## src/rtl/sb_bus_pkg.sv

```systemverilog
// Shared definitions for the system-bus master blocks.
// Holds the sequencer state encoding, bus field widths, the full-word
// byte-enable constant and the error-cause codes reported with done.
package sb_bus_pkg;

    localparam int SB_BURST_W = 8;
    localparam int SB_DATA_W  = 32;
    localparam int SB_BE_W    = 4;

    localparam logic [SB_BE_W-1:0] BE_WORD = 4'hF;

    typedef enum logic [2:0] {
        ST_IDLE,
        ST_REQ,
        ST_BEGIN,
        ST_READ,
        ST_WRITE,
        ST_WEND,
        ST_DONE
    } sb_state_e;

    typedef enum logic [2:0] {
        ERR_NONE,
        ERR_BUS,
        ERR_SHORT,
        ERR_TIMEOUT,
        ERR_COUNT
    } sb_err_e;

endpackage

```

## src/rtl/sb_watchdog.sv

```systemverilog
// Resettable down-counter watchdog.
// Ports:
//   sys_clk : clock, rising edge
//   rst_n   : asynchronous active-low reset
//   en      : count this cycle
//   kick    : reload to LIMIT (has priority over en)
//   expire  : counter is on its last step; an enabled cycle now runs out
// LIMIT = 0 disables the watchdog (expire never asserts).
module sb_watchdog #(
    parameter int unsigned LIMIT = 1024
) (
    input  logic sys_clk,
    input  logic rst_n,
    input  logic en,
    input  logic kick,
    output logic expire
);

    generate
        if (LIMIT == 0) begin : g_disabled
            assign expire = 1'b0;
        end else begin : g_enabled
            localparam int CNT_W = $clog2(LIMIT + 1);

            logic [CNT_W-1:0] count_reg;

            always_ff @(posedge sys_clk or negedge rst_n) begin
                if (!rst_n) begin
                    count_reg <= '0;
                end else if (kick) begin
                    count_reg <= CNT_W'(LIMIT);
                end else if (en && (count_reg != '0)) begin
                    count_reg <= count_reg - CNT_W'(1);
                end
            end

            // Decoded from state only so the user can qualify it with its
            // own enable without forming a combinational loop.
            assign expire = (count_reg == CNT_W'(1));
        end
    endgenerate

endmodule

```

## src/rtl/sb_burst_master.sv

```systemverilog
// System-bus burst master for the debug unit.
// Takes one command (direction, address, count) per valid/ready handshake,
// requests the bus, issues the begin cycle, streams data beats through the
// rd_* / wr_* ports, and pulses done_o (with err_o) at the end.
// Ports:
//   sb_clock_i / sb_reset_n_i       : clock, async active-low reset
//   cmd_*                           : command handshake (ready only in IDLE)
//   wr_data_i/wr_valid_i/wr_ready_o : write beat stream
//   rd_data_o/rd_valid_o            : read beat strobe (no backpressure)
//   done_o/err_o                    : completion pulse and status
//   sb_request_o/sb_grant_i         : arbiter handshake
//   sb_*_o / sb_*_i                 : OR'd system bus, zero when not owned
module sb_burst_master
    import sb_bus_pkg::*;
#(
    parameter int unsigned MAX_BEATS    = 256,
    parameter int unsigned DATA_TIMEOUT = 1024,
    localparam int         CNT_W        = $clog2(MAX_BEATS) + 1
) (
    input  logic                  sb_clock_i,
    input  logic                  sb_reset_n_i,
    input  logic                  cmd_valid_i,
    output logic                  cmd_ready_o,
    input  logic                  cmd_read_n_write_i,
    input  logic [SB_DATA_W-1:0]  cmd_address_i,
    input  logic [CNT_W-1:0]      cmd_count_i,
    input  logic [SB_DATA_W-1:0]  wr_data_i,
    input  logic                  wr_valid_i,
    output logic                  wr_ready_o,
    output logic [SB_DATA_W-1:0]  rd_data_o,
    output logic                  rd_valid_o,
    output logic                  done_o,
    output logic                  err_o,
    output logic                  sb_request_o,
    input  logic                  sb_grant_i,
    output logic                  sb_begin_transaction_o,
    output logic                  sb_end_transaction_o,
    output logic                  sb_data_valid_o,
    output logic                  sb_read_n_write_o,
    output logic [SB_DATA_W-1:0]  sb_address_data_o,
    output logic [SB_BE_W-1:0]    sb_byte_enables_o,
    output logic [SB_BURST_W-1:0] sb_burst_size_o,
    input  logic [SB_DATA_W-1:0]  sb_address_data_i,
    input  logic                  sb_end_transaction_i,
    input  logic                  sb_data_valid_i,
    input  logic                  sb_busy_i,
    input  logic                  sb_error_i
);

    sb_state_e state_reg, state_next;
    sb_err_e   cause_reg, cause_next;

    logic                  cmd_rnw_reg, cmd_rnw_next;
    logic [SB_DATA_W-1:0]  cmd_addr_reg, cmd_addr_next;
    logic [CNT_W-1:0]      cmd_count_reg, cmd_count_next;
    logic [CNT_W-1:0]      beat_cnt_reg, beat_cnt_next;   // beats on the bus
    logic [CNT_W-1:0]      load_cnt_reg, load_cnt_next;   // write beats taken in

    logic                  req_reg, req_next;
    logic                  begin_reg, begin_next;
    logic                  end_reg, end_next;
    logic                  dv_reg, dv_next;
    logic                  rnw_reg, rnw_next;
    logic [SB_DATA_W-1:0]  ad_reg, ad_next;
    logic [SB_BE_W-1:0]    be_reg, be_next;
    logic [SB_BURST_W-1:0] bs_reg, bs_next;

    logic [SB_DATA_W-1:0]  rd_data_reg, rd_data_next;
    logic                  rd_valid_reg, rd_valid_next;
    logic                  done_reg, done_next;
    logic                  ready_reg, ready_next;

    logic wr_ready;
    logic wd_en;
    logic wd_kick;
    logic wd_expire;
    logic count_bad;

    assign count_bad = (cmd_count_i == '0) || (cmd_count_i > CNT_W'(MAX_BEATS));

    sb_watchdog #(
        .LIMIT (DATA_TIMEOUT)
    ) u_watchdog (
        .sys_clk (sb_clock_i),
        .rst_n   (sb_reset_n_i),
        .en      (wd_en),
        .kick    (wd_kick),
        .expire  (wd_expire)
    );

    always_ff @(posedge sb_clock_i or negedge sb_reset_n_i) begin
        if (!sb_reset_n_i) begin
            state_reg     <= ST_IDLE;
            cause_reg     <= ERR_NONE;
            cmd_rnw_reg   <= 1'b0;
            cmd_addr_reg  <= '0;
            cmd_count_reg <= '0;
            beat_cnt_reg  <= '0;
            load_cnt_reg  <= '0;
            req_reg       <= 1'b0;
            begin_reg     <= 1'b0;
            end_reg       <= 1'b0;
            dv_reg        <= 1'b0;
            rnw_reg       <= 1'b0;
            ad_reg        <= '0;
            be_reg        <= '0;
            bs_reg        <= '0;
            rd_data_reg   <= '0;
            rd_valid_reg  <= 1'b0;
            done_reg      <= 1'b0;
            ready_reg     <= 1'b0;
        end else begin
            state_reg     <= state_next;
            cause_reg     <= cause_next;
            cmd_rnw_reg   <= cmd_rnw_next;
            cmd_addr_reg  <= cmd_addr_next;
            cmd_count_reg <= cmd_count_next;
            beat_cnt_reg  <= beat_cnt_next;
            load_cnt_reg  <= load_cnt_next;
            req_reg       <= req_next;
            begin_reg     <= begin_next;
            end_reg       <= end_next;
            dv_reg        <= dv_next;
            rnw_reg       <= rnw_next;
            ad_reg        <= ad_next;
            be_reg        <= be_next;
            bs_reg        <= bs_next;
            rd_data_reg   <= rd_data_next;
            rd_valid_reg  <= rd_valid_next;
            done_reg      <= done_next;
            ready_reg     <= ready_next;
        end
    end

    // Bus outputs are registered from the values computed on the transition
    // into a state, so each state sees its own bus values during its cycle.
    // Every bus field defaults to zero, which releases the OR'd bus.
    always_comb begin
        state_next     = state_reg;
        cause_next     = cause_reg;
        cmd_rnw_next   = cmd_rnw_reg;
        cmd_addr_next  = cmd_addr_reg;
        cmd_count_next = cmd_count_reg;
        beat_cnt_next  = beat_cnt_reg;
        load_cnt_next  = load_cnt_reg;
        begin_next     = 1'b0;
        end_next       = 1'b0;
        dv_next        = 1'b0;
        rnw_next       = 1'b0;
        ad_next        = '0;
        be_next        = '0;
        bs_next        = '0;
        rd_data_next   = rd_data_reg;
        rd_valid_next  = 1'b0;
        wr_ready       = 1'b0;
        wd_en          = 1'b0;
        wd_kick        = 1'b0;

        case (state_reg)
            ST_IDLE: begin
                cause_next = ERR_NONE;
                if (cmd_valid_i) begin
                    cmd_rnw_next   = cmd_read_n_write_i;
                    cmd_addr_next  = cmd_address_i;
                    cmd_count_next = cmd_count_i;
                    if (count_bad) begin
                        state_next = ST_DONE;
                        cause_next = ERR_COUNT;
                    end else begin
                        state_next = ST_REQ;
                    end
                end
            end

            ST_REQ: begin
                if (sb_grant_i) begin
                    state_next    = ST_BEGIN;
                    begin_next    = 1'b1;
                    ad_next       = cmd_addr_reg;
                    bs_next       = SB_BURST_W'(cmd_count_reg - CNT_W'(1));
                    be_next       = BE_WORD;
                    rnw_next      = cmd_rnw_reg;
                    beat_cnt_next = '0;
                    load_cnt_next = '0;
                end
            end

            ST_BEGIN: begin
                wd_kick = 1'b1;
                if (sb_error_i) begin
                    state_next = ST_DONE;
                    cause_next = ERR_BUS;
                end else begin
                    state_next = cmd_rnw_reg ? ST_READ : ST_WRITE;
                end
            end

            ST_READ: begin
                wd_kick = sb_data_valid_i || sb_end_transaction_i;
                wd_en   = !(sb_data_valid_i || sb_end_transaction_i);
                if (sb_error_i) begin
                    state_next = ST_DONE;
                    cause_next = ERR_BUS;
                end else begin
                    // Beats past the requested count are dropped silently.
                    if (sb_data_valid_i && (beat_cnt_reg < cmd_count_reg)) begin
                        rd_data_next  = sb_address_data_i;
                        rd_valid_next = 1'b1;
                        beat_cnt_next = beat_cnt_reg + CNT_W'(1);
                    end
                    if (sb_end_transaction_i) begin
                        state_next = ST_DONE;
                        cause_next = (beat_cnt_next < cmd_count_reg) ? ERR_SHORT : ERR_NONE;
                    end else if (wd_en && wd_expire) begin
                        state_next = ST_DONE;
                        cause_next = ERR_TIMEOUT;
                    end
                end
            end

            ST_WRITE: begin
                if (sb_error_i) begin
                    state_next = ST_DONE;
                    cause_next = ERR_BUS;
                end else begin
                    // The data register can take a new beat when it is empty
                    // or its current beat leaves this cycle.
                    wr_ready = (!dv_reg || !sb_busy_i) && (load_cnt_reg < cmd_count_reg);
                    if (dv_reg && sb_busy_i) begin
                        dv_next = 1'b1;
                        ad_next = ad_reg;
                    end else if (wr_ready && wr_valid_i) begin
                        dv_next       = 1'b1;
                        ad_next       = wr_data_i;
                        load_cnt_next = load_cnt_reg + CNT_W'(1);
                    end
                    if (dv_reg && !sb_busy_i) begin
                        beat_cnt_next = beat_cnt_reg + CNT_W'(1);
                        if (beat_cnt_next == cmd_count_reg) begin
                            state_next = ST_WEND;
                            end_next   = 1'b1;
                        end
                    end
                end
            end

            ST_WEND: begin
                state_next = ST_DONE;
                if (sb_error_i) begin
                    cause_next = ERR_BUS;
                end
            end

            ST_DONE: begin
                state_next = ST_IDLE;
            end

            default: begin
                state_next = ST_IDLE;
            end
        endcase

        req_next   = (state_next == ST_REQ);
        done_next  = (state_next == ST_DONE);
        ready_next = (state_next == ST_IDLE);
    end

    assign cmd_ready_o            = ready_reg;
    assign wr_ready_o             = wr_ready;
    assign rd_data_o              = rd_data_reg;
    assign rd_valid_o             = rd_valid_reg;
    assign done_o                 = done_reg;
    assign err_o                  = done_reg && (cause_reg != ERR_NONE);
    assign sb_request_o           = req_reg;
    assign sb_begin_transaction_o = begin_reg;
    assign sb_end_transaction_o   = end_reg;
    assign sb_data_valid_o        = dv_reg;
    assign sb_read_n_write_o      = rnw_reg;
    assign sb_address_data_o      = ad_reg;
    assign sb_byte_enables_o      = be_reg;
    assign sb_burst_size_o        = bs_reg;

endmodule

```

## config.mk

```make
export PLATFORM = ihp-sg13g2
export DESIGN_NAME = sb_burst_master
export DESIGN_NICKNAME = d
export VERILOG_FILES = /design/src/rtl/sb_bus_pkg.sv /design/src/rtl/sb_watchdog.sv /design/src/rtl/sb_burst_master.sv
export SDC_FILE = /design/constraint.sdc
export NUM_CORES = 1
export LEC_CHECK = 0
export BUFFER_PORTS_ARGS = -buffer_cell sg13g2_buf_2
export CAP_MARGIN = 20
export CELL_PAD_IN_SITES_DETAIL_PLACEMENT = 1
export CELL_PAD_IN_SITES_GLOBAL_PLACEMENT = 1
export CORE_MARGIN = 20
export CORE_UTILIZATION = 44
export DETAILED_ROUTE_END_ITERATION = 7
export PLACE_DENSITY_LB_ADDON = 0.1
export RECOVER_POWER = 25
export SYNTH_ARGS = -nofsm -noshare
export SYNTH_HDL_FRONTEND = slang
export SYNTH_SLANG_ARGS = --single-unit
```

## constraint.sdc

```tcl
create_clock -name sb_clock_i -period 1.7 [get_ports sb_clock_i]
set_input_delay 0.255 -clock sb_clock_i [delete_from_list [all_inputs] [get_ports sb_clock_i]]
set_output_delay 0.255 -clock sb_clock_i [all_outputs]
set_load 0.02 [all_outputs]
```

# == After elaboration in Yosys (flattened, before gate mapping) ==
# Cells that the tools add are included.
# W data, S select, Z words.
# word_totals
ff_bits,161
output_inout_bits,86
elab_cells,138
# classes
addsub,4
order_cmp,4
n_eq_ne,18
muxes,62
bitwise,1
n_reduce_logical,29
# ops
operator,n
$mux W32,4
$mux W9,10
$pmux W32 S2,1
$mux W3,17
$lt A9 B9 Y1,3
$pmux W9 S3,1
$mux W11,2
$add A9 B1 Y9 const B,2
$mux W1,18
$pmux W3 S6,1
$pmux W9 S2,1
$mux W8,2
$ne A2 B2 Y1 const B,6
$eq A11 B1 Y1 const B,1
$reduce_bool A11 Y1,1
$sub A11 B1 Y11 const B,1
$reduce_and A5 Y1,2
$eq A3 B3 Y1 const B,3
$eq A9 B9 Y1,1
$gt A9 B9 Y1 const B,1
$logic_not A9 Y1,1
$pmux W3 S3,1
$reduce_bool A3 Y1,3
$logic_and A1 B1 Y1,8
other kinds (17),27

# == Depth between registers and ports, before layout ==
# Gate-level depths: netlist (run 1).
# depth
word_depth,10
mapped_depth,12
mapped_depth_nobuf,9

# == By module ==
# From an unflattened synthesis (run 1), not the netlist that was laid out.
# hier_totals
hier_cells,724
hier_area_um2,13664.5
# by_module_without_submodules
module,instances,cells_each,area_per_inst_um2,seq_area_each_um2
sb_burst_master,1,657,12566.8,7152.4
sb_watchdog,1,67,1097.7,538.9

# == Worst setup path after synthesis (run 1) ==
# OpenSTA, ideal clock, no wires.
# synth_timing
path_type,reg2reg
startpoint,register cmd_count_reg[5]
endpoint,"register rd_data_reg[10], in the netlist rd_data_o[10]"
arrival_time_ns,1.454
setup_slack_ns,0.127
path_stages_with_launch,13
path_buffers,4
path_cell_list,dfrbpq_1 buf_8 nor2b_2 a221oi_1 or3_2 a21o_1 and2_1 buf_8 a21oi_2 nand2_2 buf_8 buf_16 mux2_1
# synth_between
elab_chain_len,3
# synth_rtl
element,line,source
from (decl),sb_burst_master.sv:55,"logic [CNT_W-1:0] cmd_count_reg, cmd_count_next;"
from (signal assigned),sb_burst_master.sv:117,cmd_count_reg <= cmd_count_next;
$lt A9 B9 Y1,sb_burst_master.sv:206,if (sb_data_valid_i && (beat_cnt_reg < cmd_count_reg)) begin
$logic_and A1 B1 Y1,sb_burst_master.sv:206,
$reduce_and A3 Y1 (no line),-,
to (signal assigned),sb_burst_master.sv:128,rd_data_reg <= rd_data_next;
to (decl),sb_burst_master.sv:68,"logic [SB_DATA_W-1:0] rd_data_reg, rd_data_next;"
# Every way passes these cells.
# A chain may end at the register's enable or synchronous reset.

# == Worst setup path after layout (run 1) ==
# layout_timing
startpoint,register load_cnt_reg[3]
endpoint,output wr_ready_o
# layout_between
elab_chain_len,4
# layout_rtl
element,line,source
from (decl),sb_burst_master.sv:57,"logic [CNT_W-1:0] load_cnt_reg, load_cnt_next;"
from (signal assigned),sb_burst_master.sv:119,load_cnt_reg <= load_cnt_next;
$lt A9 B9 Y1,sb_burst_master.sv:228,wr_ready = (!dv_reg || !sb_busy_i) && (load_cnt_reg < cmd_count_reg);
$logic_and A1 B1 Y1,sb_burst_master.sv:228,
$mux W1,sb_burst_master.sv:222,if (sb_error_i) begin
$mux W1,sb_burst_master.sv:159,case (state_reg)
to (decl),sb_burst_master.sv:29,"output logic wr_ready_o,"
# Every way passes these cells.

==> summary.md, run 1 <==
## Cells and area
- **area of all placed cells without fillers** 17800 um^2
- **final design utilization** 57.6%
- **fraction of layout instances using a drive strength above 1** 31.0%
- **layout overhead on the synthesized area** 27.6%
- **n_diodes** 0
- **# nets final** 1167

## Critical path
- **cells on worst reg2reg path** 10
- **endpoint kind of the worst setup timing path** output pin
- **startpoint-to-endpoint class of the critical path** register to output pin
- **data arrival time at the worst-slack endpoint** 1.43 ns
- **maximum fanout count along the critical path** 4
- **data required time of the critical path** 1.44 ns
- **type of origin of the critical path** register

## Clocking
- **maximum number of buffers from clock root to sink** 3
- **number of levels in the clock H-tree** 5
- **clock insertion delay at the later pin of the skew report** 0.37 ns
- **CTS clock-pin slew for the worst setup and hold paths** 0.03 ns
- **cell at the root of the clock tree** sg13g2_buf_8
- **Num CTS Buffers** 49
- **clk sinks** 157
- **CTS tree** built

## GRT
- **first-pass GRT wire length** 52.2 mm
- **number of global-route vias before repair** 7224
- **leftover overflow at the end of global routing** 0
- **total track usage** 9.59%
- **number of antenna violations at the first check in global routing** 0
- **maximum number of pins on one net before global-route repair** 17

## Min path
- **Worst Hold Class** primary input to register
- **hold-critical path depth** 3

## Drt
- **wire length on Metal2** 18.9 mm
- **wire length reported by the detailed router** 34.7 mm
- **DR iter-0 viols** 271
- **Metal4 WL post-DR** 568 um
- **post-DR vias/cell** 6.15
- **routed length on Metal3** 15.2 mm
- **Residual DRC** 0
- **routed vias** 6474
- **length of the first detailed-routing pass in iterations** 4
- **post-detailed-route wirelength per cell** 33.0 um
- **DRT antenna net count** 0

## Timing
- **final critical-path required period** 1.69 ns
- **RSZ-0062 raised after global routing** yes
- **worst slew slack as a fraction of its limit** 87.5%
- **final setup TNS** 0 ns
- **maximum clock frequency** 592 MHz
- **setup violators final** 0
- **final cycle utilization of the critical path** 99.3%
- **worst slew pin tran** 0.313 ns
- **number of max-fanout violations in the final report** 1
- **Max Slew Vio Count** 0
- **worst clock skew on the final layout** 0.0101 ns
- **number of hold violations in the final report** 0

## Synthesis
- **total of warnings raised by yosys** 1
- **portion of synthesized cell area occupied by the leading cell type** 55.2%
- **mean cell area of the mapped netlist** 19.2 um^2
- **nets in the synthesized netlist** 841
- **library cell with the largest summed area after synthesis** sg13g2_dfrbpq_1
- **post-synthesis cell count** 726
- **number of flip-flops and latches in the synthesized netlist** 157
- **count of unique library cells instantiated by Yosys** 40
- **leading cell types by total area after synthesis** sg13g2_dfrbpq_1 (55%), sg13g2_mux2_1 (9.6%), sg13g2_nand2_1 (5.3%)
- **sequential-to-total area share from yosys stat** 55.2%
- **post-synthesis cell area** 13900 um^2
- **Primary FF master, synth** sg13g2_dfrbpq_1

## Place
- **half-perimeter wire length after placement** 27.8 mm
- **total of buffers placed on input and output ports** 200
- **Final GP Congestion** 0.604
- **placed instance area** 15900 um^2

## Power
- **maximum vdd ir drop** 14.4 mV
- **Cell Pwr Density** 910 nW/um^2
- **Static Leakage** 853 nW

## Floorplanning
- **die width** 218 um
- **die span in y** 218 um
- **Die Area** 47500 um^2
- **Std-Cell Rows** 46
- **number of tapcells** 0
- **number of top-level pins** 201
- **starting density of the core** 45.2%
- **placeable core region** 30900 um^2

## Status
- **failing checks** max-fanout violations
- **run status** complete, but fails checks

## Flow run
- **max-capacitance violation count** 0

==> what timing repair did <==
action | 4_1_cts | 5_1_grt
setup endpoints to repair | 21 | 72
pin swaps | 5 | 18
setup buffers | 6 | 19
hold endpoints to repair | 0 | 3
hold buffers | 0 | 3
resized for setup | 13 | 29
==> logic make-up (layout without fill, tap and decap cells) <==
group,count (synthesis),in the layout,share of synthesized area (%)
and+or+nand+nor,262,262,16.3
DFF,157,157,55.2
AOI/OAI and AO/OA,120,120,9.02
buffers and inverters,81,408,6.31
muxes,79,79,10.3
xor gates and xnor gates,27,27,2.81
==> cell usage in the layout (no fill, tap or decap), types with 6 or more instances in the layout <==
master / synthesis / routed
sg13g2_nor2_2: 3 / 7
sg13g2_a21oi_1: 30 / 26
sg13g2_nor3_1: 17 / 14
sg13g2_buf_16: 4 / 16
sg13g2_nand3_1: 13 / 13
sg13g2_or3_1: 7 / 7
sg13g2_buf_8: 9 / 40
sg13g2_a221oi_1: 12 / 12
sg13g2_nand2_1: 101 / 100
sg13g2_a21oi_2: 2 / 6
sg13g2_dfrbpq_1: 157 / 150
sg13g2_nor2_1: 47 / 43
sg13g2_inv_1: 27 / 28
sg13g2_o21ai_1: 29 / 29
sg13g2_nand4_1: 9 / 9
sg13g2_mux2_1: 74 / 74
sg13g2_buf_1: 27 / 93
sg13g2_buf_2: 9 / 219
sg13g2_a22oi_1: 42 / 42
sg13g2_xnor2_1: 15 / 15
sg13g2_nor2b_1: 12 / 11
sg13g2_xor2_1: 12 / 12
sg13g2_dfrbpq_2: 0 / 7
sg13g2_nand2b_1: 14 / 13
==> metal layers <==
layer / part of all wire [%] / global-route usage [%] / vias up
Metal1: - / - / 3296
Metal3: 44 / 15.2 / 95
Metal2: 54 / 24.1 / 3083
Metal5: 0 / 0 / -
Metal4: 1.6 / 0.0740 / 0
==> cell type report <==
cell class,instances,area [um^2]
Clock buffer,49,1500
Clock inverter,3,16.3
Fill cell,1968,13100
Inverter,29,169
Multi-Input combinational cell,488,5450
Sequential cell,157,7700
Timing Repair Buffer,327,2950
==> worst paths after layout <==
path | to | slack [ns] | from
max | wr_ready_o | 0.01 | load_cnt_reg[3]
min | sb_address_data_o[9] | 0.05 | wr_data_i[9]
max reg2reg | rd_data_o[29] | 0.02 | cmd_count_reg[1]
min reg2reg | cause_reg[2] | 0.29 | cause_reg[2]
max in group asynchronous | sb_burst_size_o[2] | 0.77 | sb_reset_n_i
min in group asynchronous | sb_address_data_o[30] | 0.30 | sb_reset_n_i
==> critical path: stages (launching register included) <==
cell and delay (ns):
sg13g2_dfrbpq_1 0.24, sg13g2_inv_1 0.11, sg13g2_a221oi_1 0.17, sg13g2_and2_1 0.13, sg13g2_a21o_1 0.10, sg13g2_nand2_2 0.06
sg13g2_a21oi_2 0.07, sg13g2_o21ai_1 0.08, sg13g2_buf_2 0.11
==> synthesized netlist by cell type (4+ instances only) <==
cell type,n
sg13g2_nand4_1,9
sg13g2_xor2_1,12
sg13g2_nor3_1,17
sg13g2_inv_1,27
sg13g2_nand3b_1,4
sg13g2_o21ai_1,29
sg13g2_nor2_1,47
sg13g2_a22oi_1,42
sg13g2_and3_1,4
sg13g2_buf_2,9
sg13g2_nand3_1,13
sg13g2_buf_16,4
sg13g2_nor2b_1,12
sg13g2_buf_1,27
sg13g2_dfrbpq_1,157
sg13g2_or2_1,5
sg13g2_mux2_1,74
sg13g2_mux2_2,5
sg13g2_a21o_1,5
sg13g2_nand2b_1,14
sg13g2_and2_1,6
sg13g2_a221oi_1,12
sg13g2_nor4_1,5
sg13g2_xnor2_1,15
sg13g2_buf_8,9
sg13g2_or3_1,7
sg13g2_nand2_1,101
sg13g2_a21oi_1,30
==> power by group <==
group          internal (W)  switching (W)
registers           0.00702       0.000694
logic               0.00209        0.00239
clock network       0.00279        0.00121
==> per-stage QoR <==
step,instances,hold WS (ns),total power (W),worst slack [ns]
final,1053,0.0495,0.0162,0.0120
after global routing,1053,0.00433,0.0169,-0.0880
after global placement,973,0.279,0.0117,0.0118
after CTS,1031,0.0227,0.0160,0.00508
after floorplan,726,0.266,0.0104,0.127
after detailed placement,973,0.280,0.0119,-0.0920
Note: power is estimated with default switching activity, not from simulation.
==> run 2, diff against run 1 <==
RECOVER_POWER = 100   (was 25)
==> summary.md, run 2 (synthesis results as in run 1) <==
## Clocking
- **clk sinks** 157, unchanged
- **CTS clock-pin slew for the worst setup and hold paths** 0.03 ns, about the same
- **Num CTS Buffers** 49, unchanged
- **number of levels in the clock H-tree** 5, unchanged
- **CTS tree** built
- **maximum number of buffers from clock root to sink** 3, unchanged
- **cell at the root of the clock tree** sg13g2_buf_8
- **clock insertion delay at the later pin of the skew report** 0.37 ns, about the same

## Power
- **internal portion of total power** 0.0118 W, -1.2%
- **Cell Pwr Density** 910 nW/um^2, about the same
- **portion of total power attributed to combinational logic** 26.9%, -0.7 points
- **part of the total power dissipated in the clock network** 25.0%, +0.3 points
- **net switching power** 0.00426 W, -0.81%
- **register share of total power** 48.1%, +0.5 points
- **switching share of power** 26.6%, +0.076 points
- **maximum vdd ir drop** 14.4 mV, +0.15%
- **Static Leakage** 853 nW, about the same

## Drt
- **wire length reported by the detailed router** 34.7 mm, -0.12%
- **Max Used Layer** Metal4
- **wire length on Metal2** 18.4 mm, -2.9%
- **length of the first detailed-routing pass in iterations** 4, unchanged
- **routed length on Metal3** 15.3 mm, +0.32%
- **Metal4 WL post-DR** 1.03 mm, +81%
- **post-DR vias/cell** 6.10, -0.76%
- **DRT antenna net count** 0, unchanged
- **Residual DRC** 0, unchanged
- **routed vias** 6425, -0.76%
- **DR iter-0 viols** 277, +2.2%
- **post-detailed-route wirelength per cell** 32.9 um, -0.12%

## Timing
- **RSZ-0062 raised after global routing** yes
- **final critical-path required period** 1.73 ns, +0.0397 ns
- **worst slew pin tran** 0.313 ns, +0.000392 ns
- **number of max-fanout violations in the final report** 1, unchanged
- **setup violators final** 22, +22
- **slack of the critical path** -0.0277 ns, -0.0397 ns
- **Max Slew Vio Count** 0, unchanged
- **final cycle utilization of the critical path** 102%, +2.3 points
- **final setup TNS** -0.262 ns, -0.262 ns
- **worst slew slack as a fraction of its limit** 87.5%, about the same
- **worst clock skew on the final layout** 0.00999 ns, -0.000105 ns
- **number of hold violations in the final report** 0, unchanged
- **maximum clock frequency** 579 MHz, -2.3%

## Place
- **Final GP Congestion** 0.604, unchanged
- **half-perimeter wire length after placement** 27.8 mm, unchanged
- **Cell Count Post-Placement** 973, unchanged
- **total of buffers placed on input and output ports** 200, unchanged
- **post-place setup slack** -0.0920 ns, unchanged

## Critical path
- **maximum fanout count along the critical path** 8, +4
- **data arrival time at the worst-slack endpoint** 1.98 ns, +0.55 ns
- **endpoint kind of the worst setup timing path** register
- **data required time of the critical path** 1.95 ns, +0.51 ns
- **type of origin of the critical path** register
- **startpoint-to-endpoint class of the critical path** register to register

## Cells and area
- **fraction of layout instances using a drive strength above 1** 22.1%, -8.8 points
- **Cell Count, Final, Fillers Out** 1053, unchanged
- **# nets final** 1167, unchanged
- **commonest non-fill, non-tap cells in the layout** sg13g2_buf_1 (180), sg13g2_dfrbpq_1 (151), sg13g2_buf_2 (133)
- **layout overhead on the synthesized area** 26.2%
- **leading cell type in the layout, fill and taps excluded** sg13g2_buf_1
- **n_diodes** 0, unchanged

## Floorplanning
- **Die Area** 47500 um^2, unchanged
- **die span in y** 218 um, unchanged
- **starting density of the core** 45.2%, unchanged
- **number of tapcells** 0, unchanged
- **placeable core region** 30900 um^2, unchanged
- **Std-Cell Rows** 46, unchanged
- **die width** 218 um, unchanged
- **number of top-level pins** 201, unchanged

## Status
- **run status** complete, but fails checks
- **failing checks** max-fanout violations, negative setup slack

## GRT
- **leftover overflow at the end of global routing** 0, unchanged
- **total track usage** 9.59%, unchanged
- **number of antenna violations at the first check in global routing** 0, unchanged
- **number of global-route vias before repair** 7224, unchanged
- **maximum number of pins on one net before global-route repair** 17, unchanged
- **first-pass GRT wire length** 52.2 mm, unchanged

## Flow run
- **max-capacitance violation count** 0, unchanged

## Min path
- **Worst Hold Class** primary input to register

-- run 2: path summary, 6_finish.rpt --
kind	start	end	slack, ns	cells past startpoint
min in group asynchronous	sb_reset_n_i	sb_address_data_o[30]	0.30	2
max in group asynchronous	sb_reset_n_i	sb_burst_size_o[2]	0.77	4
worst max register to register	cmd_count_reg[1]	rd_data_o[29]	-0.03	10
worst max-delay path	cmd_count_reg[1]	rd_data_o[29]	-0.03	10
worst min register to register	cause_reg[2]	cause_reg[2]	0.29	2
worst min-delay path	wr_data_i[9]	sb_address_data_o[9]	0.05	3
-- run 2: critical path, stage by stage (launching register included) --
cell,delay [ns]
sg13g2_dfrbpq_1,0.22
sg13g2_nand2b_1,0.12
sg13g2_a221oi_1,0.09
sg13g2_o21ai_1,0.15
sg13g2_nand4_1,0.20
sg13g2_a21o_1,0.19
sg13g2_a21oi_2,0.17
sg13g2_nand2_2,0.08
sg13g2_buf_4,0.10
sg13g2_buf_2,0.14
sg13g2_mux2_1,0.16
-- run 2: area by class of cell --
cell class / instances / area [um^2]
Clock buffer: 49 / 1500
Clock inverter: 3 / 16.3
Fill cell: 2009 / 13300
Inverter: 29 / 169
Multi-Input combinational cell: 488 / 5430
Sequential cell: 157 / 7700
Timing Repair Buffer: 327 / 2790
-- run 2: stage by stage --
stage	total power, W	util [%]	area [um^2]	hold slack, ns
after floorplan	0.0104	-	13900	0.266
after global placement	0.0117	51.3	15900	0.279
after detailed placement	0.0119	51.3	15900	0.280
after CTS	0.0160	56.6	17500	0.0227
after global routing	0.0168	57.0	17600	0.00433
final	0.0160	57.0	17600	0.0478
-- run 2: what timing repair did --
item / in CTS / in global routing
gates cloned: 0 / 0
setup buffers: 6 / 19
setup endpoints to repair: 21 / 72
pin swaps: 5 / 18
gates resized for setup: 13 / 29
hold buffers: 0 / 3
endpoints found under the hold margin: 0 / 3
-- run 2: power groups by stage --
stage	registers, W	logic (W)	clock network [W]
floorplan	0.00780	0.00259	0
global placement	0.00766	0.00401	0
detailed placement	0.00771	0.00416	0
CTS	0.00771	0.00424	0.00404
global route	0.00783	0.00473	0.00423
finish	0.00770	0.00431	0.00400
-- run 2: routing by layer --
layer / global-route usage (%) / vias to the layer above
Metal1: - / 3293
Metal2: 24.1 / 3032
Metal3: 15.2 / 100
Metal4: 0.0740 / 0
Metal5: 0 / -
